[config.mk]
export PLATFORM = asap7
export DESIGN_NAME = universal_reg
export DESIGN_NICKNAME = d
export VERILOG_FILES = /design/src/rtl/universal_reg_pkg.sv /design/src/rtl/universal_reg.sv
export SDC_FILE = /design/constraint.sdc
export NUM_CORES = 1
export LEC_CHECK = 0
export BUFFER_PORTS_ARGS = -buffer_cell BUFx2_ASAP7_75t_R
export CORE_MARGIN = 1.5
export CORE_UTILIZATION = 46
export CORNER = BC
export DETAILED_ROUTE_END_ITERATION = 7
export HOLD_SLACK_MARGIN = 6.0
export PLACE_DENSITY = 0.84
export SLEW_MARGIN = 15
export SYNTH_ARGS = -nofsm -noshare
export SYNTH_HDL_FRONTEND = slang
export SYNTH_SLANG_ARGS = --single-unit
[constraint.sdc]
# times in ps, capacitances in fF
create_clock -name Clk -period 190 [get_ports Clk]
set_input_delay 19 -clock Clk [delete_from_list [all_inputs] [get_ports Clk]]
set_output_delay 19 -clock Clk [all_outputs]
set_load 3 [all_outputs]
[src/rtl/universal_reg_pkg.sv]
`default_nettype none
// ============================================================================
// Module      : universal_reg_pkg
// Description : Shared operation encodings for the universal register.
// Revision    : 1.0 - initial release
// ============================================================================
package universal_reg_pkg;

  // Width of the operation-select field
  localparam int MODE_W = 3;

  typedef logic [MODE_W-1:0] mode_t;

  // Operation encodings
  localparam mode_t MODE_HOLD = 3'd0;
  localparam mode_t MODE_LOAD = 3'd1;
  localparam mode_t MODE_SHL  = 3'd2;
  localparam mode_t MODE_SHR  = 3'd3;
  localparam mode_t MODE_ROL  = 3'd4;
  localparam mode_t MODE_ROR  = 3'd5;
  localparam mode_t MODE_INC  = 3'd6;
  localparam mode_t MODE_DEC  = 3'd7;

  // True for the operations that produce a meaningful wrap flag
  function automatic logic mode_is_count(input mode_t m);
    return (m == MODE_INC) || (m == MODE_DEC);
  endfunction

endpackage : universal_reg_pkg
`default_nettype wire

[src/rtl/universal_reg.sv]
`default_nettype none
// ============================================================================
// Module      : universal_reg
// Description : Parameterised universal register: hold, parallel load,
//               logical shift with serial fill, rotate, increment and
//               decrement with a registered wrap flag and a zero detect.
// Revision    : 1.0 - initial release
// ============================================================================
module universal_reg
  import universal_reg_pkg::*;
#(
  parameter int              WIDTH     = 4,
  parameter logic [WIDTH-1:0] RESET_VAL = '0
) (
  input  logic             Clk,
  input  logic             reset_n,
  input  logic             clr,
  input  logic             en,
  input  logic [MODE_W-1:0] mode,
  input  logic [WIDTH-1:0] D,
  input  logic             sin_l,
  input  logic             sin_r,
  output logic [WIDTH-1:0] Q,
  output logic             sout,
  output logic             cout,
  output logic             zero
);

  // Architectural state; every output except zero comes straight from here
  logic [WIDTH-1:0] r_q;
  logic             r_sout;
  logic             r_cout;

  // Next-state values
  logic [WIDTH-1:0] w_q_nxt;
  logic             w_sout_nxt;
  logic             w_cout_nxt;

  // Bits leaving each end of the register
  logic             w_msb;
  logic             w_lsb;

  assign w_msb = r_q[WIDTH-1];
  assign w_lsb = r_q[0];

  // Next-state selection: clear wins, then enable gating, then the operation.
  // Mode HOLD leaves every register untouched, exactly like en=0, so the
  // wrap flag is only cleared by operations that actually move data.
  always_comb begin
    w_q_nxt    = r_q;
    w_sout_nxt = r_sout;
    w_cout_nxt = r_cout;
    if (clr) begin
      w_q_nxt    = RESET_VAL;
      w_sout_nxt = 1'b0;
      w_cout_nxt = 1'b0;
    end else if (en) begin
      case (mode)
        MODE_HOLD: begin
          w_q_nxt = r_q;
        end
        MODE_LOAD: begin
          w_q_nxt    = D;
          w_cout_nxt = 1'b0;
        end
        MODE_SHL: begin
          w_q_nxt    = {r_q[WIDTH-2:0], sin_r};
          w_sout_nxt = w_msb;
          w_cout_nxt = 1'b0;
        end
        MODE_SHR: begin
          w_q_nxt    = {sin_l, r_q[WIDTH-1:1]};
          w_sout_nxt = w_lsb;
          w_cout_nxt = 1'b0;
        end
        MODE_ROL: begin
          w_q_nxt    = {r_q[WIDTH-2:0], w_msb};
          w_sout_nxt = w_msb;
          w_cout_nxt = 1'b0;
        end
        MODE_ROR: begin
          w_q_nxt    = {w_lsb, r_q[WIDTH-1:1]};
          w_sout_nxt = w_lsb;
          w_cout_nxt = 1'b0;
        end
        MODE_INC: begin
          // Wrap from all-ones to zero raises the flag
          w_q_nxt    = r_q + 1'b1;
          w_cout_nxt = &r_q;
        end
        MODE_DEC: begin
          // Borrow from zero to all-ones raises the flag
          w_q_nxt    = r_q - 1'b1;
          w_cout_nxt = ~|r_q;
        end
        default: begin
          w_q_nxt = r_q;
        end
      endcase
    end
  end

  // State update; reset is asynchronous so the register clears without a clock
  always_ff @(posedge Clk or negedge reset_n) begin
    if (!reset_n) begin
      r_q    <= RESET_VAL;
      r_sout <= 1'b0;
      r_cout <= 1'b0;
    end else begin
      r_q    <= w_q_nxt;
      r_sout <= w_sout_nxt;
      r_cout <= w_cout_nxt;
    end
  end

  assign Q    = r_q;
  assign sout = r_sout;
  assign cout = r_cout;

  // Zero detect follows Q within the same cycle
  assign zero = (r_q == '0);

endmodule : universal_reg
`default_nettype wire

==> reports/results.ini, run 1 <==
[timing]
slew_headroom_pct=85.12
timing.final.hold_violations=0
worst_slew_pin_slew_ps=47.63
clock_skew_ps=1.089
max_freq_mhz=5393
slew_viol_final=0
layout_setup_ws_ps=4.571
hold_slack_ps=10.67
rsz0062_at_grt=false
fin_tns_setup_ps=0
post-route-min-period_ps=185.4
layout_worst_path_cycle_share_pct=97.59
setup_viol=0

[worst_setup_path]
required_ps=213
critPathTopFamily=flip-flops
ff2ff_path_depth=6
r2r_end=Q[2]
critical_path_class=reg -> reg
cp_max_fo=6
worstSetupEndpointType=register
slowest_stage=DFFASRHQNx1
cp.arrival_ps=208
startpoint=Q[0]
critical_path_depth=6
cp_slowest_stage_delay_ps=58
crit_buf_inv=1
reg2reg_slack_ps=5
reg2reg_from=Q[0]
path_cells=INVx2, FAx1, XNOR2x2, XNOR2x1, AO222x2, AO22x2
worstSetupStartpointType=register

[job]
cap_violations=0

[synthesis]
avgSynthCellArea_um2=0.1253
ys_types=33
syn-cell-area_um2=8.894
syn_inst=71
yosysWarnings=1
synth_seq_cells=6
ys_seq_area_share_pct=25.57

[floorplanning]
coreArea_um2=17.71
io_pins=20
start_util_pct=50.21
die_w_um=7.397
rows=15
dieArea_um2=54.72
fp.dieH_um=7.397

[cells_and_area]
drive_above_1_share_pct=50.00
fin_area_um2=12.01
nets=120
syn2layout_area_growth_pct=35.08
num_antenna_cells=0

[cts]
cts_root_buf=BUFx2
ctsResizeCount=0
tritoncts=built
cts_made_buffers=3
clk_latency_ps=26
cts_max_path_buffers=2
clock-sinks=6
h-tree-depth=1
cts.clk_slew.worst_paths_ps=9

[placement]
dp.final_hpwl_um=160.7
pre_cts_ws_ps=4.248
dpl_cell_area_um2=11.39
place.gp.congestion=0.4820
numPortBuffers=19

[routing]
wl_um=188
vias_per_cell=5.828
drt-initial-drc-count=23
ant_nets=0
vias=781
wl_per_cell_um=1.403
drc_errors=0
drt_first_pass_iters=2

[min_path]
hold_class=in -> async

[grt]
grt_pass1_vias=719
grt_max_degree=15
grt_overflow=0
grt_pass1_wl_um=320
grtUsageTotal_pct=4.580

[pwr]
p_leak_uw=0.006553
powerDensity_nw_per_um2=13270
peakVddDrop_uv=3437

[run_status]
status=completed

[kinds of logic (layout without fill, tap and decap cells)]
logic type	after synthesis	in the layout	synth area share (%)
AO/OA/AOI/OAI	20	20	29.34
XOR/XNOR	3	3	5.574
adder cells (fa/ha/maj)	1	1	2.295
buffers and inverters	15	43	10.66
flip-flops	6	6	25.57
other	1	6	0.4918
AND/OR/NAND/NOR	25	25	26.07
[timing repair]
action / CTS / global route
endpoints found under the hold margin: 6 / 0
setup buffers: 0 / 3
hold buffers: 2 / 0
endpoints found under the setup margin: 0 / 1
[through the flow]
step | std cells | total power (uW) | util (%)
finish | 134 | 159.4 | 67.82
global route | 134 | 165.1 | 67.82
CTS | 131 | 157.4 | 66.34
detailed placement | 126 | 119.1 | 64.28
global placement | 126 | 118.3 | 64.28
floorplan | 76 | 100.6 | -
[worst register-to-register path, stage delays in order (launching register included)]
cell and delay (ps):
DFFASRHQNx1 58, INVx2 15, FAx1 20, XNOR2x2 30, XNOR2x1 15, AO222x2 28, AO22x2 18
[cells in the final DEF (no fill, tap or decap), types with 4 or more instances in the layout]
master,synthesis,final
BUFx3,0,7
AO21x1,5,5
AND2x2,4,4
DFFASRHQNx1,6,6
INVx1,10,8
NOR2x1,4,4
TIEHIx1,1,6
BUFx2,1,24
AND3x1,5,5
[flip-flops by register name, indices dropped and copies added, names as in the netlist]
name and flops:
Q 4, cout 1, sout 1
[cells in the mapped netlist (all sizes together)]
library cell / instances / area, um2
XNOR2: 2 / 0.3353
AO22: 4 / 0.5395
BUF: 3 / 0.3645
OA21: 1 / 0.1021
AO31: 1 / 0.2333
AOI21: 1 / 0.1166
AND3: 5 / 0.4374
NAND2: 3 / 0.2624
OAI22: 1 / 0.1458
INV: 12 / 0.5832
OR3: 4 / 0.3645
DFFASRHQN: 6 / 2.274
AND4: 2 / 0.2041
AO33: 1 / 0.1458
XOR2: 1 / 0.1604
NAND3: 1 / 0.1604
NOR2: 4 / 0.3499
AO222: 2 / 0.3499
AO221: 2 / 0.3062
FA: 1 / 0.2041
AO21: 5 / 0.4374
OR4: 1 / 0.1021
OR2: 1 / 0.08748
TIEHI: 1 / 0.04374
AND2: 4 / 0.3499
OA211: 2 / 0.2333
[layer usage]
layer  global-route usage, %  routed length (um)
M2                     8.815                  67
M3                     9.262                  93
M4                     2.311                  18
M5                     2.026                   8
M6                         0                   0
M7                         0                   0
[power by group]
part	internal, uW	switching [uW]	leakage, uW
combinational	41.7	40.3	0.00580
clock	20.9	16.2	0.000130
sequential	35.6	4.66	0.000624
total	98.2	61.1	0.00655
[cell type report]
cell class,count,area [um2]
fillers,114,5.701
multi-input cells,49,5.628
inverters,12,0.6124
repair buffers,28,2.143
clock buffers,3,0.2187
well taps,30,0.8748
tie cells,6,0.2624
flip-flops and latches,6,2.274
[worst max-delay path by stage]
| stage | end | slack, ps |
|---|---|---|
| floorplan | Q[2] | 3 |
| global placement | Q[2] | 6 |
| detailed placement | Q[2] | 4 |
| CTS | Q[2] | 3 |
| global route | Q[2] | 0.7 |
| finish | Q[2] | 5 |
No activity file was read; power rests on OpenSTA's default activity.
==> run 2: changes to the inputs <==
Settings changed: SETUP_SLACK_MARGIN from default to 30.0.
==> run 2 against run 1 <==
  * Cell area up 7.6%
  * Combinational power up 18%
  * Global-route usage up 0.44 points
  * Power up 8.5%
  * Via count up 9.2%
  * Wire length up 13%
  * Fmax up 5.5%
  * Flip-flop and latch count unchanged
  * Critical path depth unchanged
==> reports/results.ini, run 2 (synthesized netlist as in run 1, its figures left out) <==
[placement]
place_inst=127
place.gp.congestion=0.5054
dp.final_hpwl_um=160.8
numPortBuffers=19

[cts]
cts_root_buf=BUFx2
cts_max_path_buffers=2
tritoncts=built
h-tree-depth=1
clock-sinks=6
cts_made_buffers=3
clk_latency_ps=26
cts.clk_slew.worst_paths_ps=9

[cells_and_area]
num_antenna_cells=0
final-seq-area_um2=2.274
fin_cells=140
final_common_cell=BUFx2
fillers=106
nets=126
drive_above_1_share_pct=54.55
largest_reg_flops=4
final_cell_mix=23 x BUFx2, 11 x BUFx3, 7 x INVx1
multi_input_comb_area_um2=5.817
syn2layout_area_growth_pct=45.41

[timing]
clock_skew_ps=1.098
max_freq_mhz=5692
worst_slew_pin_slew_ps=35.38
setup_viol=0
slew_headroom_pct=88.94
timing.final.hold_violations=0
slew_viol_final=0
rsz0062_at_grt=true
post-route-min-period_ps=175.7
fin_tns_setup_ps=0
layout_worst_path_cycle_share_pct=92.47

[worst_setup_path]
worstSetupStartpointType=register
required_ps=202
reg2reg_from=Q[1]
cp.arrival_ps=188
r2r_end=Q[3]
reg2reg_slack_ps=14
ff2ff_path_depth=6
cp_max_fo=3
critical_path_class=reg -> reg
worstSetupEndpointType=register

[floorplanning]
die_w_um=7.397
rows=15
io_pins=20
coreArea_um2=17.71
fp.dieH_um=7.397
dieArea_um2=54.72
start_util_pct=50.21

[routing]
wl_per_cell_um=1.521
vias_per_cell=6.093
drt-initial-drc-count=20
drt_first_pass_iters=2
wl_um=213
vias=853
drc_errors=0
ant_nets=0

[grt]
grt_pass1_vias=792
grt_overflow=0
grt_pass1_wl_um=345
grtUsageTotal_pct=5.025
grt_max_degree=15

[min_path]
hold_class=in -> async

[pwr]
powerDensity_nw_per_um2=13370
p_leak_uw=0.007782
peakVddDrop_uv=3884

[job]
cap_violations=0

[run_status]
status=completed

-- run 2: cell types whose count changed in the layout (fill, tap and decap cells not counted), sizes merged --
cell	previous run	this run
BUF	31	37
-- run 2: timing repair --
action	CTS	global route
gates resized for setup	2	6
setup buffers	8	0
hold buffers	2	0
pin swaps	1	2
setup endpoints to repair	5	6
hold endpoints to repair	6	0
-- run 2: metrics by stage --
stage	worst slack (ps)	utilization [%]	cell area (um2)	hold WS, ps	total power, uW
after floorplan	3.524	-	9.142	2.097	100.6
after global placement	6.622	64.77	11.47	21.48	118.8
after detailed placement	4.744	64.77	11.47	21.92	119.6
after CTS	13.44	71.93	12.74	10.93	170.0
after global routing	9.195	73.00	12.93	10.22	179.0
final	14.31	73.00	12.93	10.68	172.9
-- run 2: where the power goes --
part	leakage, uW	switching (uW)	internal (uW)
clock network	0.000130	16.1	20.9
logic	0.00703	45.6	51.1
registers	0.000624	3.48	35.6
total	0.00778	65.2	108
-- run 2: how the worst max path moves through the flow --
stage	from	end	slack [ps]
after CTS	Q[1]	Q[2]	13
final	Q[1]	Q[3]	14
after global routing	Q[1]	Q[2]	9
after detailed placement	Q[1]	Q[2]	5
after global placement	Q[1]	Q[2]	7
after floorplan	Q[0]	Q[2]	4
-- run 2: critical path, stage by stage (launching register included) --
cell,delay (ps)
DFFASRHQNx1,49
BUFx3,21
NAND3x2,14
AO31x2,24
AND4x1,22
OA21x2,15
AO221x2,15
-- run 2: cell type report --
cell class / instances / share of cell area, %
multi-input cells: 49 / 44.98
repair buffers: 34 / 22.10
flip-flops and latches: 6 / 17.59
well taps: 30 / 6.764
inverters: 12 / 4.848
tie cells: 6 / 2.029
clock buffers: 3 / 1.691
-- run 2: layer usage --
metal / vias up / global-route usage, % / wire, um
M3: 61 / 10.23 / 106
M2: 456 / 9.837 / 72
M5: 0 / 2.188 / 10
M7: - / 0 / 0
M4: 14 / 2.311 / 23
M6: 0 / 0 / 0
M1: 322 / - / -
==> run 3: changes to the inputs <==
Settings changed: CORE_UTILIZATION 46 to 48, CTS_BUF_LIST from default to BUFx4_ASAP7_75t_R BUFx8_ASAP7_75t_R, PLACE_DENSITY 0.84 to 0.87.
==> run 3 against run 2 <==
  * Setup slack about the same
  * Critical path type unchanged
  * Cell count rose by 2.9%
  * Cell area is 2.5% higher
==> reports/results.ini, run 3 (synthesized netlist as in run 1, its figures left out) <==
[routing]
drt-initial-drc-count=29
m2_length_um=68
dr_wl_m4_um=29
vias_per_cell=5.993
vias=863
m3_length_um=107
drc_errors=0
wl_per_cell_um=1.535
wl_um=221
ant_nets=0
drt_first_pass_iters=3

[cts]
clock-sinks=6
cts_max_path_buffers=2
h-tree-depth=1
clk_latency_ps=34
cts.clk_slew.worst_paths_ps=9
cts_root_buf=BUFx4
cts_made_buffers=3
tritoncts=built

[run_status]
status=completed

[timing]
clock_skew_ps=0.8486
hold_slack_ps=14.65
post-route-min-period_ps=175.7
fin_tns_setup_ps=0
layout_setup_ws_ps=14.28
timing.final.hold_violations=0
max_freq_mhz=5691
slew_headroom_pct=87.60
rsz0062_at_grt=true
worst_slew_pin_slew_ps=39.69
setup_viol=0
layout_worst_path_cycle_share_pct=92.48
slew_viol_final=0

[pwr]
comb_power_share_pct=51.9
peakVddDrop_uv=6521
internal_power_uw=127.2
clkPwrFrac_pct=28.0
p_switching_uw=66.38
p_leak_uw=0.007924
p_seq_share_pct=20.2
switching_share_pct=34.29
powerDensity_nw_per_um2=14610

[worst_setup_path]
worstSetupEndpointType=register
cp.arrival_ps=206
worstSetupStartpointType=register
critical_path_class=reg -> reg
required_ps=220
cp_max_fo=3

[placement]
place.gp.congestion=0.4862
pre_cts_ws_ps=5.708
dp.final_hpwl_um=164.4
dpl_cell_area_um2=11.56
numPortBuffers=19

[cells_and_area]
drive_above_1_share_pct=55.26
largest_reg_flops=4
fin_area_um2=13.25
final_cell_mix=21 x BUFx2, 14 x BUFx3, 8 x INVx1
final_common_cell=BUFx2
syn2layout_area_growth_pct=49.01
nets=130
num_antenna_cells=0

[grt]
top_usage_layer=M3
grtUsageTotal_pct=5.357
grt_pass1_wl_um=357
grt_max_degree=15
use_m3_pct=10.31
grt_util_m2_pct=9.950
grtUsagem4_pct=2.920
grt_overflow=0
grt_pass1_vias=825

[floorplanning]
dieArea_um2=53.35
coreArea_um2=17.28
die_w_um=7.304
fp.dieH_um=7.304
io_pins=20
start_util_pct=51.48
rows=15

[min_path]
hold_class=in -> reg

[job]
cap_violations=0

==> run 3: changes by cell type in the layout (fill, tap and decap cells not counted), sizes merged <==
cell / delta
BUF: +4
==> run 3: metal layers <==
layer  vias to the layer above  share of wire [%]
M1                         329                  -
M2                         452                 31
M3                          68                 48
M4                          14                 13
M5                           0                7.2
M6                           0                  0
M7                           -                  0
==> run 3: repair_timing <==
action                                  4_1_cts  5_1_grt
endpoints found under the hold margin         6        0
resized for setup                             2        1
setup buffers                                 7        3
endpoints found under the setup margin        5        6
hold buffers                                  3        0
pin swaps                                     3        3
==> run 3: worst paths after layout <==
| check | slack [ps] | endpoint | cells past startpoint | start |
|---|---|---|---|---|
| worst max-delay path | 14 | Q[2] | 6 | Q[0] |
| worst min-delay path | 15 | Q[1] | 3 | D[1] |
| worst max register to register | 14 | Q[2] | 6 | Q[0] |
| worst min register to register | 49 | cout | 2 | cout |
| max in group asynchronous | 164 | sout | 4 | reset_n |
| min in group asynchronous | 15 | Q[1] | 4 | reset_n |
==> run 3: power by group through the flow <==
stage / clock, uW / combinational (uW) / sequential [uW]
floorplan: 0 / 60.3 / 40.3
global placement: 0 / 79.1 / 40.5
detailed placement: 0 / 80.1 / 40.3
CTS: 54.3 / 93.0 / 39.0
global route: 55.6 / 104 / 39.2
finish: 54.1 / 100 / 39.0
==> run 3: through the flow <==
stage | util (%) | total power [uW] | std cells
2_1_floorplan | - | 100.6 | 76
3_3_place_gp | 66.92 | 119.7 | 128
3_5_place_dp | 66.92 | 120.4 | 128
4_1_cts | 74.68 | 186.3 | 141
5_1_grt | 76.71 | 198.7 | 144
6_report | 76.71 | 193.6 | 144
==> run 3: final cells by class <==
cell class	instances	area, um2
flip-flops and latches	6	2.274
clock buffers	3	0.3062
inverters	12	0.6124
fillers	97	4.024
repair buffers	38	3.164
tie cells	6	0.2624
multi-input cells	49	5.759
well taps	30	0.8748
==> run 3: critical path, stage by stage, from the launching register on <==
cell	delay [ps]
DFFASRHQNx1	51
INVx2	11
FAx1	18
XNOR2x2	29
XNOR2x1	15
AO222x2	28
AO22x2	18
